==> src/rtl/gen_rand_range_draw.sv <==
// gen_rand_range_draw: sequential uniform random index generator in [0, z).
// A Galois LFSR supplies draws that are masked to the bit-width of (z-1).
// Draws >= z are rejected and redrawn. After MAX_TRIES draws the last draw is
// folded back into range by a single subtraction (pseudo-modulus fallback).
// Optional macro GEN_RAND_RANGE_STATS_EN adds a saturating rejected-draw
// counter output (o_reject_cnt).
module gen_rand_range_draw #(
    parameter int                DATA_W    = 11,
    parameter int                LFSR_W    = 16,
    parameter logic [LFSR_W-1:0] LFSR_TAPS = 16'hB400,
    parameter logic [LFSR_W-1:0] SEED      = 16'hACE1,
    parameter int                MAX_TRIES = 4
) (
    input  logic              clk,
    input  logic              rstn,
    input  logic              i_seed_load,
    input  logic [LFSR_W-1:0] i_seed,
    input  logic              i_req,
    input  logic [DATA_W-1:0] i_z,
    output logic              o_busy,
    output logic              o_res_valid_pls,
    output logic [DATA_W-1:0] o_res,
    output logic              o_fallback
`ifdef GEN_RAND_RANGE_STATS_EN
    ,
    output logic [15:0]       o_reject_cnt
`endif
);

    localparam int TRY_W = (MAX_TRIES > 1) ? $clog2(MAX_TRIES) : 1;
    localparam logic [TRY_W-1:0] LAST_TRY = TRY_W'(MAX_TRIES - 1);

    typedef enum logic {IDLE = 1'b0, DRAW = 1'b1} state_t;

    state_t              state_reg, state_next;
    logic [LFSR_W-1:0]   lfsr_reg, lfsr_next, lfsr_stepped;
    logic [TRY_W-1:0]    try_cnt_reg, try_cnt_next;
    logic [DATA_W-1:0]   z_reg, z_next;
    logic [DATA_W-1:0]   res_reg, res_next;
    logic                fb_reg, fb_next;
    logic                pls_reg, pls_next;
    logic [DATA_W-1:0]   z_m1;
    logic [DATA_W-1:0]   mask;
    logic [DATA_W-1:0]   cand;
    logic                z_small;

    // One Galois step of the random source.
    assign lfsr_stepped = lfsr_reg[0] ? ((lfsr_reg >> 1) ^ LFSR_TAPS) : (lfsr_reg >> 1);

    // Mask bit i is set when any bit of (z-1) at or above i is set, which
    // yields ones from bit 0 up to the MSB of (z-1).
    assign z_m1 = z_reg - DATA_W'(1);
    generate
        for (genvar gi = 0; gi < DATA_W; gi++) begin : g_mask
            assign mask[gi] = |z_m1[DATA_W-1:gi];
        end
    endgenerate

    assign cand    = lfsr_reg[DATA_W-1:0] & mask;
    assign z_small = (z_reg <= DATA_W'(1));

    // Next-state, LFSR advance and registered-output computation.
    always_comb begin
        state_next   = state_reg;
        lfsr_next    = lfsr_reg;
        try_cnt_next = try_cnt_reg;
        z_next       = z_reg;
        res_next     = res_reg;
        fb_next      = fb_reg;
        pls_next     = 1'b0;
        case (state_reg)
            IDLE: begin
                if (i_req) begin
                    z_next       = i_z;
                    try_cnt_next = '0;
                    state_next   = DRAW;
                end
            end
            DRAW: begin
                if (z_small) begin
                    // Degenerate range: answer 0 without consuming randomness.
                    res_next   = '0;
                    fb_next    = 1'b0;
                    pls_next   = 1'b1;
                    state_next = IDLE;
                end else begin
                    lfsr_next = lfsr_stepped;
                    if (cand < z_reg) begin
                        res_next   = cand;
                        fb_next    = 1'b0;
                        pls_next   = 1'b1;
                        state_next = IDLE;
                    end else if (try_cnt_reg == LAST_TRY) begin
                        // cand < 2*z, so one subtraction lands inside [0, z).
                        res_next   = cand - z_reg;
                        fb_next    = 1'b1;
                        pls_next   = 1'b1;
                        state_next = IDLE;
                    end else begin
                        try_cnt_next = try_cnt_reg + TRY_W'(1);
                    end
                end
            end
            default: state_next = IDLE;
        endcase
        // A seed load wins over the step; a draw in flight continues from it.
        if (i_seed_load) begin
            lfsr_next = (i_seed == '0) ? SEED : i_seed;
        end
    end

    // State and output registers.
    always_ff @(posedge clk or negedge rstn) begin
        if (!rstn) begin
            state_reg   <= IDLE;
            lfsr_reg    <= SEED;
            try_cnt_reg <= '0;
            z_reg       <= '0;
            res_reg     <= '0;
            fb_reg      <= 1'b0;
            pls_reg     <= 1'b0;
        end else begin
            state_reg   <= state_next;
            lfsr_reg    <= lfsr_next;
            try_cnt_reg <= try_cnt_next;
            z_reg       <= z_next;
            res_reg     <= res_next;
            fb_reg      <= fb_next;
            pls_reg     <= pls_next;
        end
    end

    assign o_busy          = (state_reg != IDLE);
    assign o_res_valid_pls = pls_reg;
    assign o_res           = res_reg;
    assign o_fallback      = fb_reg;

`ifdef GEN_RAND_RANGE_STATS_EN
    logic        reject_draw;
    logic [15:0] rej_cnt_reg;

    assign reject_draw = (state_reg == DRAW) && !z_small && !(cand < z_reg);

    // Saturating count of rejected draws, fallback draws included.
    always_ff @(posedge clk or negedge rstn) begin
        if (!rstn) begin
            rej_cnt_reg <= '0;
        end else if (reject_draw && (rej_cnt_reg != 16'hFFFF)) begin
            rej_cnt_reg <= rej_cnt_reg + 16'd1;
        end
    end

    assign o_reject_cnt = rej_cnt_reg;
`endif

endmodule

==> config.mk <==
export PLATFORM = ihp-sg13g2
export DESIGN_NAME = gen_rand_range_draw
export DESIGN_NICKNAME = d
export VERILOG_FILES = /design/src/rtl/gen_rand_range_draw.sv
export SDC_FILE = /design/constraint.sdc
export NUM_CORES = 1
export LEC_CHECK = 0
export ABC_AREA = 1
export ABC_CLOCK_PERIOD_IN_PS = 3200
export BUFFER_PORTS_ARGS = -buffer_cell sg13g2_buf_2
export CAP_MARGIN = 20
export CORE_MARGIN = 20
export CORE_UTILIZATION = 35
export DETAILED_ROUTE_END_ITERATION = 8
export PLACE_DENSITY = 0.57
export SLEW_MARGIN = 20
export SYNTH_ARGS = -nofsm -noshare
export SYNTH_HDL_FRONTEND = slang
export SYNTH_SLANG_ARGS = --single-unit
==> constraint.sdc <==
create_clock -name clk -period 3.2 [get_ports clk]
set_clock_uncertainty 0.15 [all_clocks]
set_input_delay 0.48 -clock clk [delete_from_list [all_inputs] [get_ports clk]]
set_output_delay 0.48 -clock clk [all_outputs]
set_load 0.1 [all_outputs]
# Word-level counts from Yosys, hierarchy flattened
# Index checks and enable logic that the tools add are counted.
[op_classes]
add_sub_neg = 3
magnitude_cmp = 2
eq_ne = 6
n_mux = 25
n_bitwise = 3
reduce_logical = 17
[op_table]
columns = ["op", "n"]
rows = [
  ["two-way mux 16 bit", 5],
  ["two-way mux 11 bit", 3],
  ["zero test 16 bit", 1],
  ["bitwise AND 11 bit", 1],
  ["<= comparator 11 x 1 -> 1 bit, second input constant", 1],
  ["less-than comparator 11 bit", 1],
  ["two-way mux 1 bit", 11],
  ["OR reduction 11 bit", 1],
  ["subtractor 11 x 1 -> 11 bit, second input constant", 1],
  ["subtractor 11 bit", 1],
  ["!= test 2 bit, second input constant", 5],
  ["OR reduction 10 bit", 1],
  ["OR reduction 9 bit", 1],
  ["two-way mux 2 bit", 4],
  ["OR reduction 8 bit", 1],
  ["OR reduction 7 bit", 1],
  ["AND reduction 2 bit", 3],
  ["OR reduction 6 bit", 1],
  ["OR reduction 5 bit", 1],
  ["NOT 3 -> 4 bit", 1],
  ["case mux 2 bit (2 select lines)", 1],
  ["AND reduction 4 bit", 1],
  ["OR reduction 4 bit", 1],
  ["nonzero test 3 bit", 1],
  ["7 further kinds", 7],
]
[word_totals]
ff_bits = 43
in_bits = 31
out_inout_bits = 14
elab_cells = 63

# Longest topological paths before layout
# Gate-level depths: netlist of run 1.
[logic_depth]
ltp_word = 7
mapped_depth = 27
mapped_depth_nobuf = 27

# Worst setup path before layout of run 1
# OpenSTA, ideal clock, no wires.
[synth_timing]
kind = "register -> register"
startpoint = "reg z_reg[0]"
endpoint = "reg res_reg[8] (netlist: o_res[8])"
setup_time_ns = 0.122
t_arrival_ns = 2.441
required_time_ns = 2.928
setup_slack_ns = 0.487
stages_incl_launch_ff = 28
path_buffers = 1
synth_period_minus_slack_ns = 2.713
cell_sequence = "dfrbpq_1 > nor2_2 > nand4_1 > nor3_2 > nand3_1 > a21oi_2 > nand4_1 > nor3_2 > nand3_1 > a21oi_2 > o21ai_1 > nand2_1 > nand2_2 > nand2_2 > nand2_2 > nand2_2 > nand2_2 > nand2_2 > nand3_1 > nand3_1 > nand2_2 > nand3_1 > nand2_2 > nand2_1 > nand2_2 > buf_8 > nand2_1 > nand2_1"
[synth_via]
elab_chain_len = 7
elab_cells_between_ends = 20
classes_between = "add/sub: 2; order compare: 2; mux: 3; bitwise: 1; reduce/logical: 12"
[synth_rtl]
columns = ["element", "line", "rtl"]
rows = [
  ["from (decl)", "38", "logic [DATA_W-1:0] z_reg, z_next;"],
  ["from (signal assigned)", "126", "z_reg <= z_next;"],
  ["subtractor 11 x 1 -> 11 bit", "52", "assign z_m1 = z_reg - DATA_W'(1);"],
  ["OR reduction 11 bit (tied with other cells)", "55", "assign mask[gi] = |z_m1[DATA_W-1:gi];"],
  ["bitwise AND 11 bit", "59", "assign cand = lfsr_reg[DATA_W-1:0] & mask;"],
  ["subtractor 11 bit", "95", "res_next = cand - z_reg;"],
  ["two-way mux 11 bit", "93", "end else if (try_cnt_reg == LAST_TRY) begin"],
  ["two-way mux 11 bit", "88", "if (cand < z_reg) begin"],
  ["two-way mux 11 bit", "80", "if (z_small) begin"],
  ["to (signal assigned)", "127", "res_reg <= res_next;"],
  ["to (decl)", "39", "logic [DATA_W-1:0] res_reg, res_next;"],
]
# Several ways; a longest one is shown, not always the timed one. The select of a mux whose other input is x is not followed.
# A chain may end at the register's enable or synchronous reset.

# Worst setup path after layout of run 1
[layout_timing]
startpoint = "reg z_reg[1]"
endpoint = "reg res_reg[3] (netlist: o_res[3])"
[layout_via]
elab_chain_len = 7
elab_cells_between_ends = 20
classes_between = "add/sub: 2; order compare: 2; mux: 3; bitwise: 1; reduce/logical: 12"
[layout_rtl]
columns = ["element", "line"]
rows = [
  ["subtractor 11 x 1 -> 11 bit", "52"],
  ["OR reduction 11 bit (tied with other cells)", "55"],
  ["bitwise AND 11 bit", "59"],
  ["subtractor 11 bit", "95"],
  ["two-way mux 11 bit", "93"],
  ["two-way mux 11 bit", "88"],
  ["two-way mux 11 bit", "80"],
]
# Several ways; a longest one is shown, not always the timed one. The select of a mux whose other input is x is not followed.

==> run metrics, run 1 <==
outcome=complete, no violations; total congestion overflow=0; Largest register FFs=16; sequential-to-total area share from yosys stat=0.4311; share of layout cells above drive strength 1=0.2171; Final Hold Fails=0; Critical Path Max Stage Delay=0.20 ns; Root Driver=buf_4; DRT Pass-1 Iters=4; crit share post-route=0.9341; wire length on Metal2=4650 um; die area=25,010 um^2; setup repair after global routing missed its margin=yes; worst-case clock buffer depth=2; Slew Limit Fails=0; TritonCTS Buffers=9; pwr/cell area=485.9 nW/um^2; min-delay src=o_res[2]$_DFFE_PN0P_; gpl congestion=0.5274; antenna violations before repair=0; Worst VDD drop=8.148 mV; post-route cell area=5654 um^2; worst skew pair latency=0.23 ns; clock slew at reported path FFs=0.04 ns; final std cells w/o fill=433; H-tree Lvls=3; Initial Util=0.3664; global-route wire length before repair=14,770 um; CP required=3.16 ns; Yosys cell types=28; Leakage=500.2 nW; Synth area leader=dfrbpq_1; Final nets=461; Slew HR=0.8193; max-fanout violation count=0; Post-Place Cells=407; Synth top cells by count=nand2_1 (75), dfrbpq_1 (43), inv_1 (38); Worst R2R Start=z_reg[1]$_DFFE_PN0P_; Setup Viol. Count Final=0; Top FF cell, synth=dfrbpq_1; Metal3 WL post-DR=4366 um; worst-path maximum fanout=7; Syn Std Cell Area=4886 um^2; Via density=5.561; Placed Area=5314 um^2; top cell type's share of synthesized area=0.4311; DRC=0; worst hold path type=flip-flop to flip-flop; crit path launch=z_reg[1]$_DFFE_PN0P_; # Taps=0; post-route ant nets=0; WL final=9161 um; vias in the first global route=2,543; startpoint class of the critical path=flip-flop; antenna cells=0; Sink Count=43; Synth area leaders=dfrbpq_1 (43%), nand2_1 (11%), nor2_1 (5.5%), o21ai_1 (5.2%), xnor2_1 (4.8%); most used cell, CP=nand2_2; WL/cell=21.16 um; core footprint=13,340 um^2; delay-heaviest family, CP=simple AND/OR/NAND/NOR gates; number of I/O pins=45; crit end category=flip-flop; FP Rows=30; Max Fclk=334.5 MHz; synthesized flop and latch total=43; Slew @ Worst Pin=0.4532 ns; Initial DRC Count=102; min Tclk post-route=2.989 ns; WL Metal4=143 um; PortBufs=44; CP max stage cell=dfrbpq_2; net count after synthesis=383; Data arrival, critical path=2.95 ns; cells after synthesis=352; die height=158.2 um; GRT Total Usage=0.05204; Avg Inst Size Synth=13.88 um^2; area grow syn2layout=15.71%; Via Count=2,408; CTS tree=built; largest net degree at the start of global routing=9; WS Path Type=flip-flop to flip-flop; most common cell in the netlist=nand2_1; hpwl dp=7512 um; count of max-cap constraint violations=0; Bufs and invs on worst path=2; Ys Warns=1; chip width=158.2 um
[through the flow]
stage	setup slack [ns]	hold slack [ns]	util	power [mW]	setup TNS (ns)
2_1_floorplan	0.4871	0.1272	-	2.185	0
3_3_place_gp	0.2370	0.1306	0.3985	2.399	0
3_5_place_dp	0.09542	0.1354	0.3985	2.416	0
4_1_cts	0.08393	0.1498	0.4103	2.649	0
5_1_grt	-0.04407	0.1648	0.4239	2.937	-0.2693
6_report	0.2108	0.1431	0.4239	2.747	0
[logic make-up (layout without fill, tap and decap cells)]
logic type | after synthesis | in the layout | synth area share
AO/OA/AOI/OAI | 55 | 55 | 0.1077
XOR/XNOR | 22 | 22 | 0.06535
buffers and inverters | 53 | 134 | 0.07687
flip-flops | 43 | 43 | 0.4311
multiplexers | 7 | 7 | 0.02599
AND/OR/NAND/NOR | 172 | 172 | 0.2930
[layout make-up]
cell class | count | area (um^2)
clock buffers | 9 | 130.6
clock inverters | 5 | 27.22
fillers | 873 | 7682
inverters | 42 | 246.8
multi-input cells | 256 | 2408
flip-flops and latches | 43 | 2114
repair buffers | 78 | 727.6
[report_power, final]
| group | switching [mW] | total [mW] | internal [mW] |
|---|---|---|---|
| logic | 0.848 | 1.35 | 0.503 |
| clock network | 0.120 | 0.229 | 0.108 |
| registers | 0.114 | 1.17 | 1.05 |
[worst register-to-register path, delay by kind of cell (launching register included)]
kind | cells | stage delay (ns)
AOI/OAI and AO/OA | 4 | 0.44
buffers and inverters | 2 | 0.18
DFF | 1 | 0.20
and+or+nand+nor | 21 | 1.92
[cells in the final DEF, fill, tap and decap left out, drive strengths merged]
cell,netlist,layout
a221oi,2,2
nand2,90,90
nand3,17,17
inv,42,47
a21oi,25,25
nand4,3,3
nand3b,1,1
and2,1,1
dfrbpq,43,43
mux2,7,7
or4,2,2
buf,11,87
xor2,6,6
or2,1,1
nor3,10,10
nor2b,3,3
o21ai,28,28
nor2,42,42
xnor2,16,16
nor4,2,2
[final timing paths]
check                                          end  slack [ns]  depth (start not counted)
setup / recovery              o_res[3]$_DFFE_PN0P_        0.21                         27
hold / removal                o_res[2]$_DFFE_PN0P_        0.14                          2
setup reg to reg              o_res[3]$_DFFE_PN0P_        0.21                         27
hold reg to reg               o_res[2]$_DFFE_PN0P_        0.14                          2
max in group asynchronous  lfsr_reg[1]$_DFFE_PN0P_        2.02                          3
min in group asynchronous     o_res[8]$_DFFE_PN0P_        0.36                          1
[routing by layer]
layer   vias up  share of wire  GRT usage
Metal1     1326              -          -
Metal2     1053           0.51     0.1204
Metal3       29           0.48    0.09075
Metal4        0          0.016          0
Metal5        -              0          0
[what timing repair did]
item / CTS / global route
gates resized for setup: 0 / 20
setup buffers: 0 / 12
setup endpoints to repair: 0 / 15
hold buffers: 0 / 0
(Power assumes the default switching activity.)
==> run 2: changes to the inputs <==
- PLACE_DENSITY: 0.57 -> 0.64
==> run 2 against run 1 <==
Compared with the run above: utilization hardly changed; first-iteration DRC count rose by 0.98%; cell area about the same; worst setup slack got worse by 0.036 ns; fmax decreased by 1.2%; critical path depth rose by 2; total power down 1.7%; flip-flop and latch count stayed put; worst hold slack about the same; die area stayed put; global-route usage shrank 0.17 points; largest cell class unchanged; largest power group unchanged.
==> run metrics, run 2 (synthesized netlist as in run 1, its figures left out) <==
outcome=complete, no violations; Final nets=468; Data arrival, critical path=3.00 ns; CP required=3.18 ns; Final Hold Fails=0; global-route wire length before repair=13,920 um; Root Driver=buf_4; die height=158.2 um; H-tree Lvls=3; Largest register FFs=16; Initial Util=0.3664; CP max stage cell=dfrbpq_2; Slew @ Worst Pin=0.4541 ns; Initial DRC Count=103; vias in the first global route=2,444; commonest non-fill, non-tap cell in the layout=nand2_1; Leakage=498.7 nW; Slew Limit Fails=0; antenna cells=0; WL final=9058 um; clock slew at reported path FFs=0.04 ns; crit end category=flip-flop; fin util=0.4241; die area=25,010 um^2; gpl congestion=0.5230; count of max-cap constraint violations=0; chip width=158.2 um; CTS tree=built; commonest non-fill, non-tap cells in the layout=nand2_1 (74), buf_2 (49), inv_1 (43); PortBufs=44; Via density=5.452; core footprint=13,340 um^2; DRC=0; WL/cell=20.59 um; WS Path Type=flip-flop to flip-flop; Setup Viol. Count Final=0; Multi-input gate area=2413 um^2; Via Count=2,399; worst-path maximum fanout=8; most used cell, CP=nand2_2; crit share post-route=0.9454; final hold slack=0.1432 ns; FP Rows=30; Sink Count=43; worst skew pair latency=0.24 ns; antenna violations before repair=0; fill count=874; DRT Pass-1 Iters=4; total congestion overflow=0; largest net degree at the start of global routing=9; startpoint class of the critical path=flip-flop; GRT Total Usage=0.05029; max-fanout violation count=0; hpwl dp=7217 um; TritonCTS Buffers=9; Slew HR=0.8189; share of layout cells above drive strength 1=0.2114; # Taps=0; min Tclk post-route=3.025 ns; cts hold-fix bufs=0; worst hold path type=flip-flop to flip-flop; Worst VDD drop=6.678 mV; Max Fclk=330.6 MHz; pwr/cell area=477.4 nW/um^2; setup TNS=0 ns; area grow syn2layout=15.74%; Post-Place Cells=409; register area=2108 um^2; final std cells w/o fill=440; worst-case clock buffer depth=2; number of I/O pins=45; post-route ant nets=0; Critical Path Max Stage Delay=0.21 ns
run 2: routing by layer:
layer / routed length [um] / GRT usage
Metal2: 4647 / 0.1145
Metal3: 4364 / 0.08918
Metal4: 46 / 0
Metal5: 0 / 0
run 2: timing repair:
action,in CTS,in global routing
setup buffers,0,17
gates resized for setup,0,15
setup endpoints to repair,0,16
run 2: worst max-delay path, delay by kind of cell, from the launching register on:
family	cells	cell delay (ns)
AND/OR/NAND/NOR	22	1.85
buffers and inverters	4	0.40
flip-flops	1	0.21
AO/OA/AOI/OAI	2	0.19
XOR/XNOR	1	0.13
run 2: path summary, 6_finish.rpt:
kind	start	end	slack (ns)	cells after the start
setup / recovery	z_reg[1]$_DFFE_PN0P_	o_res[3]$_DFFE_PN0P_	0.17	29
hold / removal	o_res[5]$_DFFE_PN0P_	o_res[5]$_DFFE_PN0P_	0.14	2
setup reg to reg	z_reg[1]$_DFFE_PN0P_	o_res[3]$_DFFE_PN0P_	0.17	29
hold reg to reg	o_res[5]$_DFFE_PN0P_	o_res[5]$_DFFE_PN0P_	0.14	2
max in group asynchronous	rstn	o_res[2]$_DFFE_PN0P_	1.83	4
min in group asynchronous	rstn	lfsr_reg[15]$_DFFE_PN1P_	0.29	1
run 2: through the flow:
stage               power (mW)  worst slack (ns)  area (um^2)
floorplan                2.185            0.4871         4886
global placement         2.384            0.2278         5323
detailed placement       2.399           0.05498         5323
CTS                      2.636           0.03445         5481
global route             2.872          -0.06847         5655
finish                   2.700            0.1748         5655
run 2: where the power goes:
part	internal [mW]	total (mW)	switching, mW
combinational	0.467	1.30	0.838
sequential	1.05	1.16	0.111
clock	0.108	0.234	0.126
total	1.62	2.70	1.07
run 2: area by class of cell:
type,count,area share
multi-input cells,256,0.4267
flip-flops and latches,43,0.3728
repair buffers,85,0.1303
inverters,42,0.04235
clock buffers,9,0.02310
clock inverters,5,0.004812
==> run 3: changes to the inputs <==
- ABC_AREA: 1 -> default
- PLACE_DENSITY: 0.64 -> 0.63
==> run 3 against run 2 <==
Compared with the run above: synthesized cell count rose by 16%; synthesized area grew 18%; die area is 14% higher; utilization is 3.7 points lower.
==> run metrics, run 3 <==
outcome=complete, no violations; hpwl dp=9966 um; clock slew at reported path FFs=0.05 ns; delay-heaviest family, CP=simple AND/OR/NAND/NOR gates; total congestion overflow=0; pwr/cell area=489.8 nW/um^2; cts hold-fix bufs=0; Metal3 WL post-DR=5664 um; Synth top cells by count=o21ai_1 (64), nand2_1 (53), dfrbpq_1 (43); GRT Total Usage=0.06021; Yosys cell types=33; post-synthesis mux area share=0.04392; worst hold path type=flip-flop to flip-flop; final hold slack=0.1342 ns; Synth area leader=dfrbpq_1; Top Layer Used=Metal5; WL final=12,410 um; CP required=3.17 ns; wire length on Metal2=6278 um; Setup Viol. Count Final=0; vias in the first global route=3,143; cells after synthesis=408; CTS tree=built; compound-cell area share of the yosys netlist=0.2017; # Taps=0; slack of the critical path=0.5343 ns; worst-path maximum fanout=7; Ys Warns=1; min Tclk post-route=2.666 ns; setup TNS=0 ns; gpl congestion=0.5215; post-route ant nets=0; Sink Count=43; Via Count=3,112; largest net degree at the start of global routing=9; Via density=6.707; worst-case clock buffer depth=2; Final Hold Fails=0; share of layout cells above drive strength 1=0.1401; WL Metal4=431 um; CP max stage cell=nor4_2; Simple-Gate Fraction of Synth Area=0.2648; Post-Place Cells=450; area grow syn2layout=6.964%; Initial Util=0.3618; Post-CTS Repair Setup Buffers=0; crit end category=flip-flop; FP Rows=33; Data arrival, critical path=2.64 ns; startpoint class of the critical path=flip-flop; commonest non-fill, non-tap cells in the layout=o21ai_1 (64), nand2_1 (53), buf_2 (44); worst path cell trace=buf_1, nor4_2, buf_1, nand2_1, o21ai_1, and4_1, o21ai_1, a21oi_2, buf_1, o21ai_1, nor4_2, or3_1; sequential-to-total area share from yosys stat=0.3642; PortBufs=44; Slew HR=0.8095; core footprint=15,990 um^2; Avg Inst Size Synth=14.18 um^2; die area=28,410 um^2; DRC=0; final std cells w/o fill=464; Post-Place Setup Slack=0.6350 ns; Root Driver=buf_4; Final nets=492; Slew @ Worst Pin=0.4778 ns; WL/cell=26.74 um; DRT Pass-1 Iters=4; chip width=168.6 um; Slew Limit Fails=0; Largest register FFs=16; Leakage=631.7 nW; Critical Path Max Stage Delay=0.27 ns; max-fanout violation count=0; TritonCTS Buffers=9; Worst VDD drop=5.957 mV; most common cell in the netlist=o21ai_1; Max Fclk=375.1 MHz; fill count=1,054; WS Path Type=flip-flop to flip-flop; commonest non-fill, non-tap cell in the layout=o21ai_1; net count after synthesis=439; crit share post-route=0.8330; global-route wire length before repair=19,860 um; Top FF cell, synth=dfrbpq_1; worst skew pair latency=0.24 ns; antenna violations before repair=0; count of max-cap constraint violations=0; die height=168.6 um; synthesized flop and latch total=43; antenna cells=0; Initial DRC Count=152; r2r setup slk=0.53 ns; Syn Std Cell Area=5784 um^2; Synth area leaders=dfrbpq_1 (36%), o21ai_1 (10%), nand2_1 (6.7%), mux2_1 (4.4%), a21oi_1 (3.6%); Bufs and invs on worst path=3; number of I/O pins=45; largest family of logic cells by synthesized area=simple AND/OR/NAND/NOR gates; setup repair after global routing missed its margin=no; top cell type's share of synthesized area=0.3642; XOR/XNOR Fraction of Synth Area=0.03764; post-cts sizing count=0; H-tree Lvls=3
==> run 3: cell types whose count changed after synthesis, sizes merged, moves of 9 or more <==
cell | previous run | this run
o21ai | 28 | 64
nor4 | 2 | 12
nor2 | 42 | 26
nand2 | 90 | 53
inv | 42 | 21
and2 | 1 | 10
buf | 11 | 35
a21o | 0 | 10
==> run 3: power by group <==
group          total [mW]  switching (mW)  internal, mW
clock               0.240           0.131         0.108
combinational        1.61            1.05         0.555
sequential           1.18           0.154          1.03
==> run 3: area by class of cell <==
type / count / area (um^2) / area share
clock buffers: 9 / 130.6 / 0.02111
repair buffers: 77 / 638.7 / 0.1032
flip-flops and latches: 43 / 2107 / 0.3405
multi-input cells: 309 / 3170 / 0.5123
inverters: 21 / 114.3 / 0.01848
clock inverters: 5 / 27.22 / 0.004399
==> run 3: kinds of logic after synthesis <==
family          Yosys count
simple gates            164
compound gates          116
buf+inv                  56
flops                    43
xor+xnor                 15
mux                      14
==> run 3: worst paths after layout <==
path                                       startpoint                      end  depth (start not counted)
worst max register to register   z_reg[9]$_DFFE_PN0P_     o_res[6]$_DFFE_PN0P_                         12
worst min-delay path            o_res[10]$_DFFE_PN0P_    o_res[10]$_DFFE_PN0P_                          2
min in group asynchronous                        rstn  lfsr_reg[8]$_DFFE_PN0P_                          1
max in group asynchronous                        rstn     z_reg[0]$_DFFE_PN0P_                          3
worst min register to register  o_res[10]$_DFFE_PN0P_    o_res[10]$_DFFE_PN0P_                          2
worst max-delay path             z_reg[9]$_DFFE_PN0P_     o_res[6]$_DFFE_PN0P_                         12
==> run 3: worst min-delay path: cells and delay by family, from the launching register on <==
family,cells,cell delay (ns)
DFF,1,0.18
and+or+nand+nor,1,0.03
AOI/OAI and AO/OA,1,0.04
==> run 3: through the flow <==
| stage | power (mW) | cell area [um^2] | util |
|---|---|---|---|
| 6_report | 3.030 | 6187 | 0.3870 |
| 5_1_grt | 3.230 | 6187 | 0.3870 |
| 4_1_cts | 3.026 | 6187 | 0.3870 |
| 3_5_place_dp | 2.782 | 6029 | 0.3771 |
| 3_3_place_gp | 2.762 | 6029 | 0.3771 |
| 2_1_floorplan | 2.540 | 5784 | - |
==> run 3: routing by layer <==
layer	vias up	track usage
Metal3	89	0.09627
Metal4	2	0
Metal2	1444	0.1511
Metal5	-	0
Metal1	1577	-
